`src/rtl/read_return_tracker.sv`:
```
// Read return tracker: queues issued READs with their issue timestamp, captures the returning
// DQ burst CAS_LATENCY cycles later, rotates beats into critical-word-first line order and
// queues completed lines for the cache over valid/ready.
// Optional statistics outputs are enabled by defining RRT_STATS_EN.
module read_return_tracker #(
  parameter int unsigned DATA_W      = 64,
  parameter int unsigned BURST_LEN   = 8,
  parameter int unsigned CAS_LATENCY = 22,
  parameter int unsigned DEPTH       = 32,
  parameter int unsigned RESP_DEPTH  = 2,
  parameter int unsigned PADDR_BITS  = 64,
  parameter int unsigned COL_BITS    = 4,
  parameter int unsigned CNT_W       = 16
) (
  input  logic                          clk_in,
  input  logic                          rst_in,
  input  logic                          issue_valid_in,
  output logic                          issue_ready_out,
  input  logic [PADDR_BITS-1:0]         issue_paddr_in,
  input  logic [COL_BITS-1:0]           issue_col_in,
  input  logic [DATA_W-1:0]             dq_in,
  output logic                          bursting_out,
  output logic                          resp_valid_out,
  input  logic                          resp_ready_in,
  output logic [PADDR_BITS-1:0]         resp_paddr_out,
  output logic [BURST_LEN*DATA_W-1:0]   resp_data_out,
  output logic                          timing_err_out,
  output logic                          overrun_err_out
`ifdef RRT_STATS_EN
  ,
  output logic [31:0]                   stat_lines_out,
  output logic [$clog2(DEPTH):0]        stat_max_occ_out
`endif
);

  localparam int unsigned BeatW     = $clog2(BURST_LEN);
  localparam int unsigned AddrW     = $clog2(DEPTH);
  localparam int unsigned RespAddrW = $clog2(RESP_DEPTH);
  localparam int unsigned LineW     = BURST_LEN * DATA_W;

  localparam logic [CNT_W-1:0]     DueAge   = CNT_W'(CAS_LATENCY - 1);
  localparam logic [CNT_W-1:0]     LateAge  = CNT_W'(CAS_LATENCY);
  localparam logic [CNT_W-1:0]     CntInc   = CNT_W'(1);
  localparam logic [BeatW-1:0]     BeatLast = BeatW'(BURST_LEN - 1);
  localparam logic [BeatW-1:0]     BeatOne  = BeatW'(1);
  localparam logic [AddrW-1:0]     PtrOne   = AddrW'(1);
  localparam logic [AddrW:0]       OccOne   = (AddrW + 1)'(1);
  localparam logic [AddrW:0]       OccFull  = (AddrW + 1)'(DEPTH);
  localparam logic [RespAddrW-1:0] RPtrOne  = RespAddrW'(1);
  localparam logic [RespAddrW:0]   ROccOne  = (RespAddrW + 1)'(1);
  localparam logic [RespAddrW:0]   ROccFull = (RespAddrW + 1)'(RESP_DEPTH);

  typedef enum logic [1:0] {StIdle, StWait, StCapture} state_e;

  state_e state_q, state_d;
  logic [BeatW-1:0] beat_q, beat_d;
  logic [CNT_W-1:0] cnt_q;

  // Outstanding READ FIFO; only the start-beat bits of the column are needed.
  logic [PADDR_BITS-1:0] rd_paddr_mem [DEPTH];
  logic [BeatW-1:0]      rd_col_mem   [DEPTH];
  logic [CNT_W-1:0]      rd_ts_mem    [DEPTH];
  logic [AddrW-1:0]      rd_wptr_q, rd_rptr_q;
  logic [AddrW:0]        rd_cnt_q;
  logic                  rd_full, rd_empty, rd_push, rd_pop;

  logic [CNT_W-1:0] head_age, next_age;
  logic [BeatW-1:0] slot;
  logic             complete, timing_set;

  logic [DATA_W-1:0] line_q [BURST_LEN];
  logic [LineW-1:0]  line_cur;

  logic [PADDR_BITS-1:0] resp_paddr_mem [RESP_DEPTH];
  logic [LineW-1:0]      resp_line_mem  [RESP_DEPTH];
  logic [RespAddrW-1:0]  resp_wptr_q, resp_rptr_q;
  logic [RespAddrW:0]    resp_cnt_q;
  logic                  resp_full, resp_push, resp_pop, overrun_set;

  logic timing_err_q, overrun_err_q;

  logic unused_col_hi;
  assign unused_col_hi = ^issue_col_in;

  assign rd_full  = (rd_cnt_q == OccFull);
  assign rd_empty = (rd_cnt_q == '0);
  // A push is taken when full only if the head retires in the same cycle.
  assign rd_push  = issue_valid_in && (!rd_full || rd_pop);
  assign rd_pop   = complete;

  assign head_age = cnt_q - rd_ts_mem[rd_rptr_q];
  assign next_age = cnt_q - rd_ts_mem[rd_rptr_q + PtrOne];
  assign slot     = rd_col_mem[rd_rptr_q] + beat_q;

  // Free-running timestamp counter
  always_ff @(posedge clk_in or posedge rst_in) begin
    if (rst_in) cnt_q <= '0;
    else        cnt_q <= cnt_q + CntInc;
  end

  // Read FIFO pointers and occupancy
  always_ff @(posedge clk_in or posedge rst_in) begin
    if (rst_in) begin
      rd_wptr_q <= '0;
      rd_rptr_q <= '0;
      rd_cnt_q  <= '0;
    end else begin
      if (rd_push) rd_wptr_q <= rd_wptr_q + PtrOne;
      if (rd_pop)  rd_rptr_q <= rd_rptr_q + PtrOne;
      if (rd_push && !rd_pop)      rd_cnt_q <= rd_cnt_q + OccOne;
      else if (!rd_push && rd_pop) rd_cnt_q <= rd_cnt_q - OccOne;
    end
  end

  // Read FIFO storage
  always_ff @(posedge clk_in) begin
    if (rd_push) begin
      rd_paddr_mem[rd_wptr_q] <= issue_paddr_in;
      rd_col_mem[rd_wptr_q]   <= issue_col_in[BeatW-1:0];
      rd_ts_mem[rd_wptr_q]    <= cnt_q;
    end
  end

  // FSM state and beat counter
  always_ff @(posedge clk_in or posedge rst_in) begin
    if (rst_in) begin
      state_q <= StIdle;
      beat_q  <= '0;
    end else begin
      state_q <= state_d;
      beat_q  <= beat_d;
    end
  end

  // Next state: wait for the head's data window, capture a burst, retire it
  always_comb begin
    state_d    = state_q;
    beat_d     = beat_q;
    complete   = 1'b0;
    timing_set = 1'b0;
    unique case (state_q)
      StIdle: begin
        if (!rd_empty) state_d = StWait;
      end
      StWait: begin
        if (rd_empty) begin
          state_d = StIdle;
        end else if (head_age == DueAge) begin
          state_d = StCapture;
          beat_d  = '0;
        end else if (head_age >= LateAge) begin
          timing_set = 1'b1;
          state_d    = StCapture;
          beat_d     = '0;
        end
      end
      StCapture: begin
        beat_d = beat_q + BeatOne;
        if (beat_q == BeatLast) begin
          complete = 1'b1;
          beat_d   = '0;
          // Chain straight into the next burst when its first beat is next cycle.
          if (rd_cnt_q > OccOne && next_age == DueAge) state_d = StCapture;
          else if (rd_cnt_q > OccOne || issue_valid_in) state_d = StWait;
          else                                          state_d = StIdle;
        end
      end
      default: state_d = StIdle;
    endcase
  end

  // Line assembly view including the beat sampled this cycle
  always_comb begin
    line_cur = '0;
    for (int i = 0; i < BURST_LEN; i++) begin
      if (state_q == StCapture && slot == BeatW'(i)) line_cur[i*DATA_W +: DATA_W] = dq_in;
      else                                           line_cur[i*DATA_W +: DATA_W] = line_q[i];
    end
  end

  // Beat capture into critical-word-first slot
  always_ff @(posedge clk_in) begin
    if (state_q == StCapture) line_q[slot] <= dq_in;
  end

  assign resp_full   = (resp_cnt_q == ROccFull);
  assign resp_pop    = resp_valid_out && resp_ready_in;
  assign resp_push   = complete && (!resp_full || resp_pop);
  assign overrun_set = complete && resp_full && !resp_pop;

  // Response FIFO pointers and occupancy
  always_ff @(posedge clk_in or posedge rst_in) begin
    if (rst_in) begin
      resp_wptr_q <= '0;
      resp_rptr_q <= '0;
      resp_cnt_q  <= '0;
    end else begin
      if (resp_push) resp_wptr_q <= resp_wptr_q + RPtrOne;
      if (resp_pop)  resp_rptr_q <= resp_rptr_q + RPtrOne;
      if (resp_push && !resp_pop)      resp_cnt_q <= resp_cnt_q + ROccOne;
      else if (!resp_push && resp_pop) resp_cnt_q <= resp_cnt_q - ROccOne;
    end
  end

  // Response FIFO storage
  always_ff @(posedge clk_in) begin
    if (resp_push) begin
      resp_paddr_mem[resp_wptr_q] <= rd_paddr_mem[rd_rptr_q];
      resp_line_mem[resp_wptr_q]  <= line_cur;
    end
  end

  // Sticky error flags
  always_ff @(posedge clk_in or posedge rst_in) begin
    if (rst_in) begin
      timing_err_q  <= 1'b0;
      overrun_err_q <= 1'b0;
    end else begin
      if (timing_set)  timing_err_q  <= 1'b1;
      if (overrun_set) overrun_err_q <= 1'b1;
    end
  end

  // Storage is not reset, so response fields are forced to zero while empty.
  assign resp_valid_out  = (resp_cnt_q != '0);
  assign resp_paddr_out  = resp_valid_out ? resp_paddr_mem[resp_rptr_q] : '0;
  assign resp_data_out   = resp_valid_out ? resp_line_mem[resp_rptr_q] : '0;
  assign issue_ready_out = !rd_full;
  assign bursting_out    = (state_q == StCapture);
  assign timing_err_out  = timing_err_q;
  assign overrun_err_out = overrun_err_q;

`ifdef RRT_STATS_EN
  logic [31:0]    lines_q;
  logic [AddrW:0] max_occ_q;

  // Completed-line counter (saturating) and peak read-FIFO occupancy
  always_ff @(posedge clk_in or posedge rst_in) begin
    if (rst_in) begin
      lines_q   <= '0;
      max_occ_q <= '0;
    end else begin
      if (complete && lines_q != '1) lines_q <= lines_q + 32'd1;
      if (rd_cnt_q > max_occ_q)      max_occ_q <= rd_cnt_q;
    end
  end

  assign stat_lines_out   = lines_q;
  assign stat_max_occ_out = max_occ_q;
`endif

endmodule
```
`config.mk`:
```
export PLATFORM = ihp-sg13g2
export DESIGN_NAME = read_return_tracker
export DESIGN_NICKNAME = d
export VERILOG_FILES = /design/src/rtl/read_return_tracker.sv
export SDC_FILE = /design/constraint.sdc
export NUM_CORES = 2
export LEC_CHECK = 0
export BUFFER_PORTS_ARGS = -buffer_cell sg13g2_buf_2
export CORE_ASPECT_RATIO = 1.25
export CORE_UTILIZATION = 50
export CTS_CLUSTER_DIAMETER = 60
export CTS_CLUSTER_SIZE = 8
export DETAILED_ROUTE_END_ITERATION = 10
export MAX_ROUTING_LAYER = Metal4
export PLACE_DENSITY = 0.77
export SLEW_MARGIN = 20
export SYNTH_ARGS = -nofsm -noshare
export SYNTH_HDL_FRONTEND = slang
export SYNTH_MEMORY_MAX_BITS = 65536
export SYNTH_SLANG_ARGS = --single-unit
```
`constraint.sdc`:
```
create_clock -name clk_in -period 6.5 [get_ports clk_in]
set_input_delay 0.325 -clock clk_in [delete_from_list [all_inputs] [get_ports clk_in]]
set_output_delay 0.325 -clock clk_in [all_outputs]
set_load 0.01 [all_outputs]
```
# Yosys cells after proc, flatten, opt, wreduce, memory -nomap -nowiden
# Memories as Yosys holds them, arrays and structs flattened.
# Cells that the tools add are included.
totals:
  input_bits: 136
  out_inout_bits: 581
  regBits: 43
  memories: 6
  ram_bits: 4320
  word_cells: 126
op_classes:
  n_eq_ne: 19
  order_cmp: 2
  mux: 39
  add_sub_neg: 13
  n_reduce_logical: 36
mem_list:
  columns: ["memory", "words", "width", "rd", "rd_clocked_by_memory_dff", "write_ports", "line", "rtl"]
  rows:
  - ["rd_paddr_mem", 32, 64, 1, 0, 1, "60", "logic [PADDR_BITS-1:0] rd_paddr_mem [DEPTH];"]
  - ["resp_line_mem", 2, 512, 1, 0, 1, "75", "logic [LineW-1:0] resp_line_mem [RESP_DEPTH];"]
  - ["line_q", 8, 64, 8, 0, 1, "71", "logic [DATA_W-1:0] line_q [BURST_LEN];"]
  - ["rd_ts_mem", 32, 16, 2, 0, 1, "62", "logic [CNT_W-1:0] rd_ts_mem [DEPTH];"]
  - ["resp_paddr_mem", 2, 64, 1, 0, 1, "74", "logic [PADDR_BITS-1:0] resp_paddr_mem [RESP_DEPTH];"]
  - ["rd_col_mem", 32, 3, 1, 0, 1, "61", "logic [BeatW-1:0] rd_col_mem [DEPTH];"]
ops:
  columns: ["operator", "count"]
  rows:
  - ["$mux W64", 9]
  - ["$mux W512", 1]
  - ["$eq A16 B5 Y1 const B", 2]
  - ["$sub A16 B16 Y16", 2]
  - ["$logic_and A1 B1 Y1", 18]
  - ["$add A16 B1 Y16 const B", 1]
  - ["$ge A16 B5 Y1 const B", 1]
  - ["$mux W2", 8]
  - ["$eq A3 B3 Y1 const B", 5]
  - ["$mux W1", 13]
  - ["$mux W3", 4]
  - ["$mux W6", 2]
  - ["$add A5 B1 Y5 const B", 2]
  - ["$reduce_bool A2 Y1", 4]
  - ["$add A6 B1 Y6 const B", 1]
  - ["$eq A3 B2 Y1 const B", 2]
  - ["$eq A6 B6 Y1 const B", 1]
  - ["$gt A6 B1 Y1 const B", 1]
  - ["$logic_not A1 Y1", 6]
  - ["$logic_not A6 Y1", 1]
  - ["$pmux W2 S3", 1]
  - ["$pmux W3 S2", 1]
  - ["$reduce_and A3 Y1", 2]
  - ["$sub A6 B1 Y6 const B", 1]
  - ["15 further kinds", 20]

# Depth between registers and ports, before layout
logic_depth:
  word_depth: 9
  depth_mapped: 22
  mapped_depth_nobuf: 14

# Least setup slack after synthesis
# No wires, ideal clock.
synth_path:
  kind: "register -> register"
  from: "register rd_rptr_q[0]"
  to: "memory resp_line_mem[1][269] (netlist bit)"
  t_required_ns: 6.378
  path_buffers: 10
  arrival_ns: 2.444
  setup_ns: 0.122
  path_stages_with_launch: 19
  path_slack_ns: 3.934
  period_less_slack_ns: 2.566
  cell_sequence: "dfrbpq_1 > buf_16 > buf_16 > buf_8 > buf_8 > buf_8 > buf_8 > buf_8 > buf_4 > mux4_1 > mux4_1 > mux2_1 > xnor2_1 > xor2_1 > nand2_2 > buf_4 > buf_8 > mux2_1 > mux2_1"
synth_via:
  elab_chain_cells: 5
synth_lines:
  columns: ["element", "line", "rtl"]
  rows:
  - ["start: declaration", "63", "logic [AddrW-1:0] rd_wptr_q, rd_rptr_q;"]
  - ["start signal: assignment", "109", "if (rd_pop) rd_rptr_q <= rd_rptr_q + PtrOne;"]
  - ["$mem_v2 Z32 W3", null, null]
  - ["$add A3 B3 Y3", "93", "assign slot = rd_col_mem[rd_rptr_q] + beat_q;"]
  - ["$eq A3 B3 Y1", "176", "if (state_q == StCapture && slot == BeatW'(i)) line_cur[i*DATA_W +: DATA_W] = dq_in;"]
  - ["$logic_and A1 B1 Y1", "176", null]
  - ["$mux W64", "176", null]
  - ["net line_cur[269]", "72", "logic [LineW-1:0] line_cur;"]
  - ["end: declaration", "75", null]
# The timed path passes the listed nets, and every way through them passes these cells.

# Worst setup path after layout
layout_path:
  from: "register rd_rptr_q[0]"
  to: "memory resp_line_mem[0][508] (netlist bit)"
# The elaborated chain is that of the path after synthesis.

==> impl_results.md <==
- Outcome: finished with violations
- Failing checks: max-fanout violations
- Crit Path Category: flip-flop to flip-flop
- Skew final: 55.6 ps
- Slew Viols, Final: 0
- Largest area contributor in the netlist: dfrbpq_1
- Die Height: ~1000 um
- Clock transition at path regs: 30 ps
- Synth top area share: between 50% and 60%
- Layout cell share with drive strength beyond 1: around 8.1%
- Vias in the first global route: 132,000
- Metal3 Resource Use GR: a little under 20%
- I/O pin count: approximately 720
- Max VDD drop: about 8.8 mV
- WP data required: between 6000 and 7000 ps
- Clock tree buffer depth: 5
- Startpoint Class: flip-flop
- Post-cts sizing count: 0
- Antenna violations before repair: 26
- Final hold viol count: 0
- Sequential area share after synthesis: 58.3%
- Slew HR: roughly 36%
- Via density: about 6.1
- Synthesized area per cell: 26.0 sq um
- Final core utilization: 60.9%
- Clk sinks: roughly 4,400
- Final estimated routing congestion in global placement: approximately 0.8
- Tap Count: 0
- Post-Route Setup TNS: 0 ps
- Largest net degree at the start of global routing: 17
- Skew-Pair Late Insertion Delay: approximately 590 ps
- Yosys cell types: between 40 and 50
- Post-synth top cells: 4,402 x mux2_1, 4,363 x dfrbpq_1, 1,203 x buf_1
- Metal4 usage: less than 1%
- Period utilization: 70.9%
- Gr busiest metal: Metal2
- Mapped Cells: roughly 14,000
- FF-to-FF setup slack: approximately 1900 ps
- Setup crit end kind: flip-flop
- Rows: around 250
- Total track usage: approximately 17%
- Pre-antenna DRT Iters: 5
- Hold Path Class: input pin to async pin
- Core Region: between 700,000 and 800,000 sq um
- Detailed-route via count: ~120k
- Num CTS Buffers: ~760
- Crit path max fanout: 8
- Final setup violation count: 0
- CTS tree: done
- Area contributors post-synth: dfrbpq_1 58%, mux2_1 22%, mux4_1 9.0%
- Initial DRC Count: 7,283
- Routed WL per cell: between 30 and 40 um
- Worst-margin pin slew: roughly 1600 ps
- Synth Cell Area: 367,000 sq um
- Drc violations: 0
- Final Net Count: between 20,000 and 25,000
- Die area: between 700,000 and 800,000 sq um
- Die Width: between 800 and 900 um
- Port Buffers: a little over 700
- Synth warn: 1
- Max-fanout violation count: 9
- H-tree depth: 7
- Fmax: 217 MHz
- Cell Pwr Density: just over 200 nW/um^2
- DRT antenna net count: 0
- WL final: just under 800,000 um
- Total of max-cap violations: 0
- Hpwl dp: between 500,000 and 600,000 um
- Leakage: ~21,000 nW
- Initial Utilization: 50.3%
- Ys flop type: dfrbpq_1
- Area grow syn2layout: 21.0%
- Grt ovf: 0
- Root buf cell: buf_16
- Worst endpoint data arrival time: just over 5000 ps
- Most common cell in the netlist: mux2_1
- First-pass GRT wire length: approximately 1,100,000 um
- FF+latch count, synth: 4,363
- RSZ-0062 raised after global routing: false
- Clock period minus worst slack: 4610 ps
- Metal2 GRT Util: between 20 and 30%
## per-stage QoR
stage	power, mW	setup slack [ps]	instance area (sq um)	std cells	hold WS [ps]
2_1_floorplan	61.4	3930	398000	18400	263
3_3_place_gp	64.4	1860	404000	19400	273
3_5_place_dp	65.0	1800	404000	19400	279
4_1_cts	92.2	1810	444000	20400	91.2
5_1_grt	94.9	1520	444000	20400	53.0
6_report	92.3	1890	444000	20500	227
## power breakdown
group | internal (mW) | switching, mW | total [mW]
clock network | 18.5 | 8.72 | 27.3
registers | 48.0 | 2.73 | 50.7
logic | 8.49 | 5.82 | 14.3
total | 75.0 | 17.3 | 92.3
## final timing paths
| path | startpoint | endpoint | depth (start not counted) |
|---|---|---|---|
| max reg2reg | rd_rptr_q[0]$_DFFE_PP0P_ | resp_line_mem[0][508]$_DFFE_PP_ | 16 |
| min in group clk_in | rd_ts_mem[23][3]$_DFFE_PP_ | rd_ts_mem[23][3]$_DFFE_PP_ | 2 |
| min | rst_in | rd_cnt_q[3]$_DFFE_PP0P_ | 2 |
| min reg2reg | rd_ts_mem[23][3]$_DFFE_PP_ | rd_ts_mem[23][3]$_DFFE_PP_ | 2 |
| max in group asynchronous | rst_in | cnt_q[14]$_DFF_PP0_ | 5 |
| max | rd_rptr_q[0]$_DFFE_PP0P_ | resp_line_mem[0][508]$_DFFE_PP_ | 16 |
## state kept, by name, indices dropped and copies added (netlist names), 2 cells and up
name            count
state_q             2
beat_q              3
rd_ts_mem         512
cnt_q              16
resp_cnt_q          2
rd_paddr_mem     2048
rd_rptr_q           5
resp_line_mem    1024
rd_cnt_q            6
rd_col_mem         96
resp_paddr_mem    128
line_q            512
rd_wptr_q           5
## cells by family after synthesis
| kind of cell | share of synthesized area (%) |
|---|---|
| mux | 30.7 |
| simple gates | 4.25 |
| buf+inv | 3.90 |
| other cells | 0.00198 |
| compound gates | 2.61 |
| flops | 58.3 |
| xor+xnor | 0.245 |
## timing repair
item	CTS	global route
hold buffers	133	0
hold endpoints to repair	2026	0
setup endpoints to repair	0	0
setup buffers	0	0
## critical path, stage by stage, from the launching register on
cell and delay (ps):
dfrbpq_1 290, buf_1 250, buf_1 310, buf_1 280
buf_1 320, buf_1 340, mux4_1 200, mux4_1 190
mux2_1 210, xnor2_1 180, xor2_1 220, nand2_2 190
buf_1 450, buf_1 330, buf_1 320, mux2_1 250
mux2_1 130
## placed cells by master (no fill, tap or decap), types with 19 or more instances in the layout
| cell | count |
|---|---|
| mux4_1 | 862 |
| xnor2_1 | 52 |
| nand2b_1 | 619 |
| dlygate4sd3_1 | 133 |
| nor3_1 | 51 |
| nand3b_1 | 19 |
| or2_1 | 31 |
| a22oi_1 | 49 |
| antennanp | 21 |
| a21oi_1 | 642 |
| nand2_1 | 798 |
| buf_16 | 822 |
| buf_2 | 767 |
| a221oi_1 | 49 |
| and2_1 | 36 |
| buf_1 | 1741 |
| inv_1 | 63 |
| tiehi | 4320 |
| mux2_1 | 4402 |
| nor2_1 | 126 |
| a21o_1 | 33 |
| nand3_1 | 57 |
| nor2b_1 | 31 |
| o21ai_1 | 223 |
| inv_2 | 19 |
| dfrbpq_1 | 4363 |
## metal layers
| layer | vias up | routed length, um |
|---|---|---|
| Metal5 | - | 0 |
| Metal4 | 0 | 25600 |
| Metal3 | 2659 | 346000 |
| Metal2 | 59000 | 404000 |
| Metal1 | 63400 | - |
## layout make-up
cell class,instances,area [sq um]
Antenna cell,21,114
Clock buffer,832,37500
Clock inverter,40,272
Fill cell,33000,285000
Inverter,47,263
Multi-Input combinational cell,8186,139000
Sequential cell,4363,214000
Tie cell,4320,31400
Timing Repair Buffer,2646,21800
(Power assumes the default switching activity.)
